==> config.mk <==
export PLATFORM = ihp-sg13g2
export DESIGN_NAME = serial_parity_rx
export DESIGN_NICKNAME = d
export VERILOG_FILES = /design/src/rtl/serial_parity_rx.sv
export SDC_FILE = /design/constraint.sdc
export NUM_CORES = 1
export LEC_CHECK = 0
export ABC_CLOCK_PERIOD_IN_PS = 1200
export BUFFER_PORTS_ARGS = -buffer_cell sg13g2_buf_2
export CAP_MARGIN = 20
export CORE_UTILIZATION = 56
export DETAILED_ROUTE_END_ITERATION = 6
export GPL_TIMING_DRIVEN = 0
export HOLD_SLACK_MARGIN = 0.03
export PLACE_DENSITY_LB_ADDON = 0.15
export SYNTH_ARGS = -nofsm -noshare
export SYNTH_HDL_FRONTEND = slang
export SYNTH_SLANG_ARGS = --single-unit
==> constraint.sdc <==
create_clock -name clk -period 1.2 [get_ports clk]
set_input_delay 0.06 -clock clk [delete_from_list [all_inputs] [get_ports clk]]
set_output_delay 0.06 -clock clk [all_outputs]
set_load 0.005 [all_outputs]
==> src/rtl/serial_parity_rx.sv <==
// serial_parity_rx: start/data(LSB first)/parity/stop frame receiver with XOR parity and framing checks
module serial_parity_rx #(
  parameter int DATA_W     = 8,
  parameter bit PARITY_ODD = 1'b0
) (
  input  logic              clk,
  input  logic              rst,
  input  logic              bit_en,
  input  logic              rx,
  output logic [DATA_W-1:0] data_out,
  output logic              data_valid,
  output logic              parity_err,
  output logic              frame_err,
  output logic              busy
);
  localparam int CW = $clog2(DATA_W) + 1;
  typedef enum logic [1:0] {IDLE, DATA, PARITY, STOP} state_t;
  state_t            state_q, state_d;
  logic [CW-1:0]     cnt_q, cnt_d;
  logic [DATA_W-1:0] shift_q, shift_d, data_q, data_d;
  logic              par_q, par_d, mis_q, mis_d;
  logic              valid_q, valid_d, perr_q, perr_d, ferr_q, ferr_d, busy_q, busy_d;
  always_comb begin
    state_d = state_q;
    cnt_d   = cnt_q;
    shift_d = shift_q;
    data_d  = data_q;
    par_d   = par_q;
    mis_d   = mis_q;
    valid_d = 1'b0;
    perr_d  = 1'b0;
    ferr_d  = 1'b0;
    if (bit_en) begin
      case (state_q)
        IDLE: if (!rx) begin
          state_d = DATA;
          cnt_d   = '0;
          par_d   = 1'b0;
        end
        DATA: begin
          // concatenate-and-shift keeps DATA_W=1 legal
          shift_d = DATA_W'({rx, shift_q} >> 1);
          par_d   = par_q ^ rx;
          cnt_d   = cnt_q + CW'(1);
          state_d = (cnt_q == CW'(DATA_W - 1)) ? PARITY : DATA;
        end
        PARITY: begin
          mis_d   = rx ^ par_q ^ PARITY_ODD;
          state_d = STOP;
        end
        default: begin
          data_d  = rx ? shift_q : data_q;
          valid_d = rx;
          perr_d  = rx & mis_q;
          ferr_d  = !rx;
          state_d = IDLE;
        end
      endcase
    end
    busy_d = state_d != IDLE;
  end
  always_ff @(posedge clk) begin
    if (rst) begin
      state_q <= IDLE;
      cnt_q   <= '0;
      shift_q <= '0;
      data_q  <= '0;
      par_q   <= 1'b0;
      mis_q   <= 1'b0;
      valid_q <= 1'b0;
      perr_q  <= 1'b0;
      ferr_q  <= 1'b0;
      busy_q  <= 1'b0;
    end else begin
      state_q <= state_d;
      cnt_q   <= cnt_d;
      shift_q <= shift_d;
      data_q  <= data_d;
      par_q   <= par_d;
      mis_q   <= mis_d;
      valid_q <= valid_d;
      perr_q  <= perr_d;
      ferr_q  <= ferr_d;
      busy_q  <= busy_d;
    end
  end
  assign data_out   = data_q;
  assign data_valid = valid_q;
  assign parity_err = perr_q;
  assign frame_err  = ferr_q;
  assign busy       = busy_q;
endmodule

==> metrics, run 1 <==
Worst Hold Class in2reg; worst path buffer plus inverter count 4; Setup crit start state_q[1]; CTS sink cnt 28; Top FF cell, synth dfrbpq_1; htree depth 2; clk slew on worst S/H paths 0.08 ns; Worst Hold Endpoint state_q[0]; CP Cell Sequence buf_8 > buf_2 > nand3_1 > or2_1 > buf_4 > buf_2 > nor2_2 > and2_1; Final Cell Area 2810 sq um; Critical-path top delay cell dfrbpq_1; unique cell type count in the Yosys netlist 23; Worst R2R Start state_q[1]; Setup crit end kind register; largest net degree at the start of global routing 9; initial antenna violation count 0; Critical Path RT 1.29 ns; Comb pwr share 4.6%; crit share post-route 94.2%; IO Count 16; Tapcell Cnt 0; Post-DP Area 2690 sq um; Seq pwr share 79.0%; total grt overflow 0; P_sw 227 uW; gpl congestion 0.451; hold slack 0.137 ns; Net Sw Frac 14.2%; Mapped Area 2310 sq um; most common cell in the netlist nand2_1; DRC 0; die area 9840 sq um; Initial DRC Count 55; Via density 5.22; CTS Root Buffer Type buf_2; max-cap violations 0; wire per inst 19.2 um; Setup-failing EPs final 0; cell count after synthesis 135; detailed placement HPWL 2740 um; largest cells by area after synthesis dfrbpq_1 (59%), nand2_1 (12%), a21oi_1 (8.6%), o21ai_1 (3.1%), buf_8 (2.0%); number of antenna repair diodes 0; Core Area 3860 sq um; Final Net Count 199; Worst VDD drop 3850 uV; Slew headroom 90.7%; Starting Density 59.8%; WL final 3720 um; WS Path Type reg2reg; GRT Util Overall 5.97%; Die X 99.2 um; hold path depth 3; syn avg cell area 17.1 sq um; Layout area overhead 21.6%; Synth Warn # 1; CP max FO 8; total clock buffers created by CTS 5; CP Launch Type register; area leader, netlist dfrbpq_1; fin. max-slew vios 0; CP delay by family, top simple AND/OR/NAND/NOR gates; Pre-Repair DR Iteration Count 4; Critical Path Most Common Cell buf_2; CP Depth 8; Peak Freq 885 MHz; vias in the first global route 1117; power share of the clock group 16.3%; #FFs+latches synth 28; die height 99.2 um; Tmin final 1.13 ns; r2r worst-path depth 8; Worst Hold Launch bit_en; max-fanout violation count 0; post-synthesis sequential area ratio 59.4%; outcome finished clean; vias after detailed routing 1007; slowest stage delay, CP 0.21 ns; first-pass GRT wire length 6340 um; Site Rows 16; Max Root-Sink Buffers 2; Layout fillers 205; setup TNS 0 ns; PwrDens 568 nW/um^2; clock latency on the worst-skew pair 0.21 ns; TritonCTS clock tree done; Int Pwr 1370 uW; Final Hold Viols 0; crit path DAT 1.22 ns; Pleak 0.0733 uW; port bufs 14; top cells by count, synth nand2_1 (37), dfrbpq_1 (28), a21oi_1 (22); remaining antenna violation count 0; Synth top area share 59.4%; slew of the pin with the lowest slew margin 0.234 ns; reg-to-reg slack, setup 0.07 ns; Worst Skew 0.0101 ns; Critical R2R Capture parity_err; layout cell share with drive strength beyond 1 16.6%
tightest hold or removal path, delay by kind of cell:
kind / cells / cell delay, ns
buf+inv: 1 / 0.09
compound gates: 2 / 0.15
how the worst max path moves through the flow:
stage          slack, ns          end
2_1_floorplan       0.35   parity_err
3_3_place_gp        0.27  data_out[5]
3_5_place_dp       -0.09   parity_err
4_1_cts             0.03  data_out[2]
5_1_grt           -0.006   parity_err
6_report            0.07   parity_err
cell usage in the layout (no fill, tap or decap), types with 3 or more instances in the layout:
cell type / instances
nor2_2: 3
dfrbpq_1: 28
nand3_1: 3
buf_2: 25
tiehi: 28
buf_1: 7
a21oi_1: 22
buf_8: 3
nand2_1: 37
or2_1: 3
o21ai_1: 8
nor2_1: 6
and2_1: 4
area by class of cell:
cell class	count	area [sq um]	share of cell area (%)
timing repair buffer	26	258	9.17
buffer	7	92.5	3.29
tie	28	203	7.24
clock buffer	5	45.4	1.61
multi-input combinational	97	827	29.5
inverter	2	10.9	0.388
sequential	28	1370	48.8
state kept, by name, indices dropped and copies added (netlist names), 2 cells and up:
signal,count
data_out,8
shift_q,8
cnt_q,4
state_q,2
metal layers:
layer   part of all wire, %  vias to the layer above  track usage, %  wire length, um
Metal2                   56                      419            14.8             2070
Metal3                   41                       32            9.35             1510
Metal4                  3.6                        0           0.457              135
Metal5                    0                        -               0                0
Metal1                    -                      556               -                -
power by group through the flow:
stage	combinational (uW)	sequential (uW)	clock (uW)
after floorplan	44.4	1290	0
after global placement	59.2	1290	0
after detailed placement	65.4	1290	0
after CTS	69.4	1260	271
after global routing	82.9	1260	307
final	74.1	1260	261
metrics by stage:
stage | power, uW | util [%] | std cells | setup slack [ns]
CTS | 1600 | 71.9 | 192 | 0.0301
global route | 1650 | 72.7 | 193 | -0.00569
global placement | 1350 | 68.2 | 176 | 0.272
floorplan | 1330 | - | 162 | 0.345
detailed placement | 1350 | 69.7 | 184 | -0.0888
finish | 1600 | 72.7 | 193 | 0.0698
kinds of logic after synthesis:
kind of cell / after synthesis / share of synthesized area, %
compound gates: 32 / 12.9
xor+xnor: 1 / 0.628
buf+inv: 9 / 4.48
flops: 28 / 59.4
other cells: 1 / 0.314
simple gates: 64 / 22.3
timing repair:
item	in CTS	in global routing
pin swaps	1	1
endpoints found under the setup margin	9	19
hold endpoints to repair	2	0
hold buffers	2	0
setup buffers	1	1
cloned	0	0
gates resized for setup	1	4
Note: power is estimated with default switching activity, not from simulation.
==> run 2, diff against run 1 <==
--- a/config.mk
+++ b/config.mk
@@ -8,11 +8,14 @@
 export ABC_CLOCK_PERIOD_IN_PS = 1200
 export BUFFER_PORTS_ARGS = -buffer_cell sg13g2_buf_2
 export CAP_MARGIN = 20
-export CORE_UTILIZATION = 56
+export CELL_PAD_IN_SITES_DETAIL_PLACEMENT = 1
+export CELL_PAD_IN_SITES_GLOBAL_PLACEMENT = 2
+export CORE_UTILIZATION = 38
 export DETAILED_ROUTE_END_ITERATION = 6
 export GPL_TIMING_DRIVEN = 0
 export HOLD_SLACK_MARGIN = 0.03
 export PLACE_DENSITY_LB_ADDON = 0.15
+export REMOVE_ABC_BUFFERS = 1
 export SYNTH_ARGS = -nofsm -noshare
 export SYNTH_HDL_FRONTEND = slang
 export SYNTH_SLANG_ARGS = --single-unit
==> run 2 against run 1 <==
Global-route usage down 1.4 points; maximum frequency up 4.4%; core utilization down 27 points; hold slack worse by 0.078 ns.
==> metrics, run 2 (synthesis results as in run 1) <==
Via density 5.27 (+1.0%); Core Area 5840 sq um (+51%); TritonCTS clock tree done; gpl congestion 0.448 (-0.67%); hold slack 0.0589 ns (-0.0783 ns); Initial DRC Count 26 (-53%); CP Launch Type register; total clock buffers created by CTS 5 (unchanged); Critical Path Most Common Cell buf_1; Worst Hold Class in2reg; slowest stage delay, CP 0.20 ns (about the same); layout cell share with drive strength beyond 1 13.0% (-3.6 points); Layout fillers 424 (+110%); total grt overflow 0 (unchanged); Setup crit end kind register; Worst Skew 0.00730 ns (-0.00278 ns); outcome finished clean; Final Hold Viols 0 (unchanged); CP max FO 8 (unchanged); most frequent cells in the layout nand2_1 (37), dfrbpq_1 (28), tiehi (28); WS Path Type reg2reg; CP Depth 6 (-2); power share of the clock group 20.7% (+4.4 points); Critical Path RT 1.28 ns (about the same); max-fanout violation count 0 (unchanged); clock latency on the worst-skew pair 0.20 ns (about the same); wire per inst 21.1 um (+9.5%); slew of the pin with the lowest slew margin 0.246 ns (+0.0123 ns); r2r worst-path depth 6 (-2); largest net degree at the start of global routing 9 (unchanged); remaining antenna violation count 0 (unchanged); worst path buffer plus inverter count 2 (-2); clk slew on worst S/H paths 0.05 ns (-0.03 ns); crit path DAT 1.16 ns (-0.06 ns); most common cell after layout, fill and taps aside nand2_1; vias after detailed routing 975 (-3.2%); Peak Freq 924 MHz (+4.4%); Seq pwr share 75.5% (-3.5 points); Final Net Count 191 (-4.0%); Die X 113 um (+14%); PwrDens 624 nW/um^2 (+9.8%); vias in the first global route 1072 (-4.0%); htree depth 2 (unchanged); initial antenna violation count 0 (unchanged); CP delay by family, top buffers and inverters; setup TNS 0 ns (unchanged); number of antenna repair diodes 0 (unchanged); hold path depth 2 (-1); Net Sw Frac 14.5% (+0.22 points); die area 12800 sq um (+30%); Max Root-Sink Buffers 2 (unchanged); IO Count 16 (unchanged); Comb pwr share 3.8% (-0.8 points); CTS sink cnt 28 (unchanged); Slew headroom 90.2% (-0.49 points); max-cap violations 0 (unchanged); RSZ-0062 raised after global routing false; WL final 3900 um (+4.9%); port bufs 15 (+1); Tmin final 1.08 ns (-0.0476 ns); DRC 0 (unchanged); Critical-path top delay cell dfrbpq_1; Worst VDD drop 3890 uV (+1.1%); detailed placement HPWL 2940 um (+7.1%); Starting Density 39.5% (-20 points); # hold bufs at CTS 0 (-2); Setup-failing EPs final 0 (unchanged); fin. max-slew vios 0 (unchanged); CTS Root Buffer Type buf_4; crit share post-route 90.2% (-4.0 points); CP Cell Sequence buf_1 > nand3b_1 > buf_1 > o21ai_1 > a22oi_1 > nor2_1; Tapcell Cnt 0 (unchanged); die height 113 um (+14%); Pre-Repair DR Iteration Count 2 (-2); P_sw 244 uW (+7.1%); Pleak 0.188 uW (+160%); Site Rows 20 (+4); first-pass GRT wire length 6360 um (+0.44%); Int Pwr 1440 uW (+5.2%); GRT Util Overall 4.60% (-1.4 points); Layout area overhead 16.7%
run 2: cell types whose count changed in the layout (fill, tap and decap cells not counted):
cell           delta
buf_4             +4
buf_8             -3
dlygate4sd3_1     -2
buf_2             -9
buf_1             +2
run 2: worst register-to-register path: stages (launching register included):
cell and delay, ns:
dfrbpq_1 0.20, buf_1 0.16, nand3b_1 0.14, buf_1 0.19, o21ai_1 0.13, a22oi_1 0.09, nor2_1 0.06
run 2: path summary, 6_finish.rpt:
| check | from | slack, ns | to |
|---|---|---|---|
| hold / removal | rx | 0.06 | frame_err |
| setup / recovery | state_q[0] | 0.12 | par_q |
| hold reg to reg | mis_q | 0.28 | parity_err |
| setup reg to reg | state_q[0] | 0.12 | par_q |
run 2: per-layer routing:
layer | vias to the layer above | GRT usage [%] | routed length (um) | share of wire [%]
Metal4 | 0 | 0 | 20 | 0.51
Metal2 | 430 | 11.2 | 2170 | 56
Metal5 | - | 0 | 0 | 0
Metal1 | 540 | - | - | -
Metal3 | 5 | 7.63 | 1710 | 44
run 2: cell type report:
cell class | count | area, sq um | share of cell area [%]
Sequential cell | 28 | 1370 | 50.9
Inverter | 2 | 10.9 | 0.404
Tie cell | 28 | 203 | 7.54
Clock buffer | 5 | 72.6 | 2.69
Multi-Input combinational cell | 97 | 827 | 30.7
Timing Repair Buffer | 25 | 210 | 7.81
run 2: power groups by stage:
| stage | clock network [uW] | registers (uW) | logic (uW) |
|---|---|---|---|
| 6_report | 349 | 1270 | 63.5 |
| 3_3_place_gp | 0 | 1290 | 51.8 |
| 3_5_place_dp | 0 | 1290 | 61.5 |
| 5_1_grt | 404 | 1270 | 72.0 |
| 4_1_cts | 367 | 1270 | 62.2 |
| 2_1_floorplan | 0 | 1290 | 30.7 |
run 2: per-stage QoR:
stage	util, %	setup WS [ns]	instance area, sq um	power, uW	cells
global route	46.1	0.00694	2700	1740	185
floorplan	-	0.284	2410	1320	155
global placement	43.6	0.0100	2550	1340	170
finish	46.1	0.117	2700	1680	185
detailed placement	44.8	-0.0149	2610	1350	179
CTS	46.1	0.0508	2690	1700	185
run 2: repair_timing:
action / in CTS / in global routing
pin swaps: 1 / 0
gates resized for setup: 0 / 1
endpoints found under the setup margin: 2 / 5
setup buffers: 1 / 0
==> run 3, diff against run 2 <==
--- a/config.mk
+++ b/config.mk
@@ -10,7 +10,7 @@
 export CAP_MARGIN = 20
 export CELL_PAD_IN_SITES_DETAIL_PLACEMENT = 1
 export CELL_PAD_IN_SITES_GLOBAL_PLACEMENT = 2
-export CORE_UTILIZATION = 38
+export CORE_UTILIZATION = 33
 export DETAILED_ROUTE_END_ITERATION = 6
 export GPL_TIMING_DRIVEN = 0
 export HOLD_SLACK_MARGIN = 0.03
==> run 3 against run 2 <==
Routed wire length is 1.6% lower; global-route usage decreased by 0.33 points; core utilization fell by 4.7 points.
==> metrics, run 3 (synthesis results as in run 1) <==
TritonCTS clock tree done; wire per inst 20.5 um (-2.6%); r2r worst-path depth 6 (unchanged); DR top layer Metal4; Worst Hold Endpoint frame_err; Worst Hold Launch rx; die height 119 um (+5.0%); layout cell share with drive strength beyond 1 14.4% (+1.5 points); Metal2 WL 2150 um (-1.1%); crit share post-route 90.1% (-0.16 points); clk slew on worst S/H paths 0.06 ns (about the same); Tapcell Cnt 0 (unchanged); largest net degree at the start of global routing 9 (unchanged); Final Net Count 193 (+1.0%); CP max FO 8 (unchanged); Max Root-Sink Buffers 2 (unchanged); Setup crit end kind register; worst path buffer plus inverter count 3 (+1); number of antenna repair diodes 0 (unchanged); most frequent cells in the layout nand2_1 (37), dfrbpq_1 (28), tiehi (28); reg-to-reg slack, setup 0.12 ns (about the same); Core Area 6590 sq um (+13%); PwrDens 617 nW/um^2 (-1.2%); Setup-failing EPs final 0 (unchanged); Pre-Repair DR Iteration Count 4 (+2); slew of the pin with the lowest slew margin 0.236 ns (-0.0100 ns); Layout area overhead 18.2%; CP Depth 6 (unchanged); CP Launch Type register; Slew headroom 90.6% (+0.40 points); Starting Density 35.0% (-4.5 points); CP delay by family, top buffers and inverters; port bufs 15 (unchanged); Critical R2R Capture cnt_q[2]; fin. max-slew vios 0 (unchanged); first-pass GRT wire length 6600 um (+3.6%); Metal3 wire len 1660 um (-2.9%); total power 1680 uW (about the same); max-cap violations 0 (unchanged); Worst Skew 0.0108 ns (+0.00354 ns); total grt overflow 0 (unchanged); clock latency on the worst-skew pair 0.20 ns (about the same); Die X 119 um (+5.0%); crit path DAT 1.15 ns (about the same); initial antenna violation count 0 (unchanged); wire length on Metal4 30 um (+50%); Tmin final 1.08 ns (-0.00195 ns); Site Rows 21 (+5.0%); sequential standard cell area 1370 sq um (unchanged); Critical-path top delay cell dfrbpq_1; max-fanout violation count 0 (unchanged); Critical Path Most Common Cell buf_1; most common cell after layout, fill and taps aside nand2_1; GRT Util Overall 4.27% (-0.33 points); detailed placement HPWL 2950 um (+0.33%); CTS sink cnt 28 (unchanged); Initial DRC Count 41 (+58%); Via density 5.20 (-1.4%); WS Path Type reg2reg; Worst Hold Class in2reg; CP Cell Sequence buf_1 > nand3b_1 > buf_1 > buf_2 > or3_1 > a21oi_1; Final Hold Viols 0 (unchanged); outcome finished clean; Critical Path RT 1.27 ns (about the same); DRC 0 (unchanged); Worst VDD drop 3810 uV (-2.1%); # hold bufs at CTS 0 (unchanged); Worst R2R Start state_q[1]; htree depth 2 (unchanged); gpl congestion 0.447 (-0.29%); vias in the first global route 1063 (-0.84%); setup TNS 0 ns (unchanged); vias after detailed routing 972 (-0.31%); hold slack 0.0572 ns (-0.00162 ns); IO Count 16 (unchanged); CTS Root Buffer Type buf_4; Layout fillers 477 (+13%); slowest stage delay, CP 0.19 ns (about the same); RSZ-0062 raised after global routing false; WL final 3840 um (-1.6%); Multi-input gate area 827 sq um (unchanged); total clock buffers created by CTS 5 (unchanged); Peak Freq 925 MHz (+0.18%); Pleak 0.233 uW (+24%); remaining antenna violation count 0 (unchanged); hold path depth 2 (unchanged); die area 14100 sq um (+10%)
[run 3: cell count changes in the layout (fill, tap and decap cells not counted)]
cell / change
buf_1: -1
buf_2: +2
buf_8: +1
[run 3: where the power goes]
group | internal [uW] | switching (uW)
Combinational | 19.1 | 43.5
Sequential | 1270 | 4.21
Clock | 155 | 197
Total | 1440 | 244
[run 3: how the worst max path moves through the flow]
stage	startpoint	to	slack (ns)
2_1_floorplan	state_q[0]	par_q	0.28
3_3_place_gp	state_q[0]	par_q	-0.02
3_5_place_dp	state_q[0]	parity_err	-0.008
4_1_cts	state_q[0]	cnt_q[2]	0.05
5_1_grt	state_q[0]	cnt_q[3]	0.009
6_report	state_q[1]	cnt_q[2]	0.12
[run 3: area by class of cell]
type,instances,area share [%]
Clock buffer,5,2.66
Inverter,2,0.399
Multi-Input combinational cell,97,30.3
Sequential cell,28,50.2
Tie cell,28,7.44
Timing Repair Buffer,27,8.97
[run 3: metal layers]
layer	GRT usage (%)	vias to the layer above
Metal5	0	-
Metal4	0	0
Metal3	6.91	7
Metal2	10.6	417
Metal1	-	548
[run 3: stage by stage]
stage                     util, %  instances  worst slack (ns)  instance area (sq um)
after CTS                    41.0        186            0.0455                   2700
after floorplan                 -        155             0.284                   2410
final                        41.4        187             0.119                   2730
after global routing         41.4        187           0.00856                   2730
after detailed placement     39.8        180          -0.00788                   2620
after global placement       38.7        170           -0.0205                   2550
[run 3: timing repair]
action	4_1_cts	5_1_grt
endpoints found under the setup margin	5	21
pin swaps	1	1
setup buffers	1	1
resized for setup	0	3
hold endpoints to repair	0	0
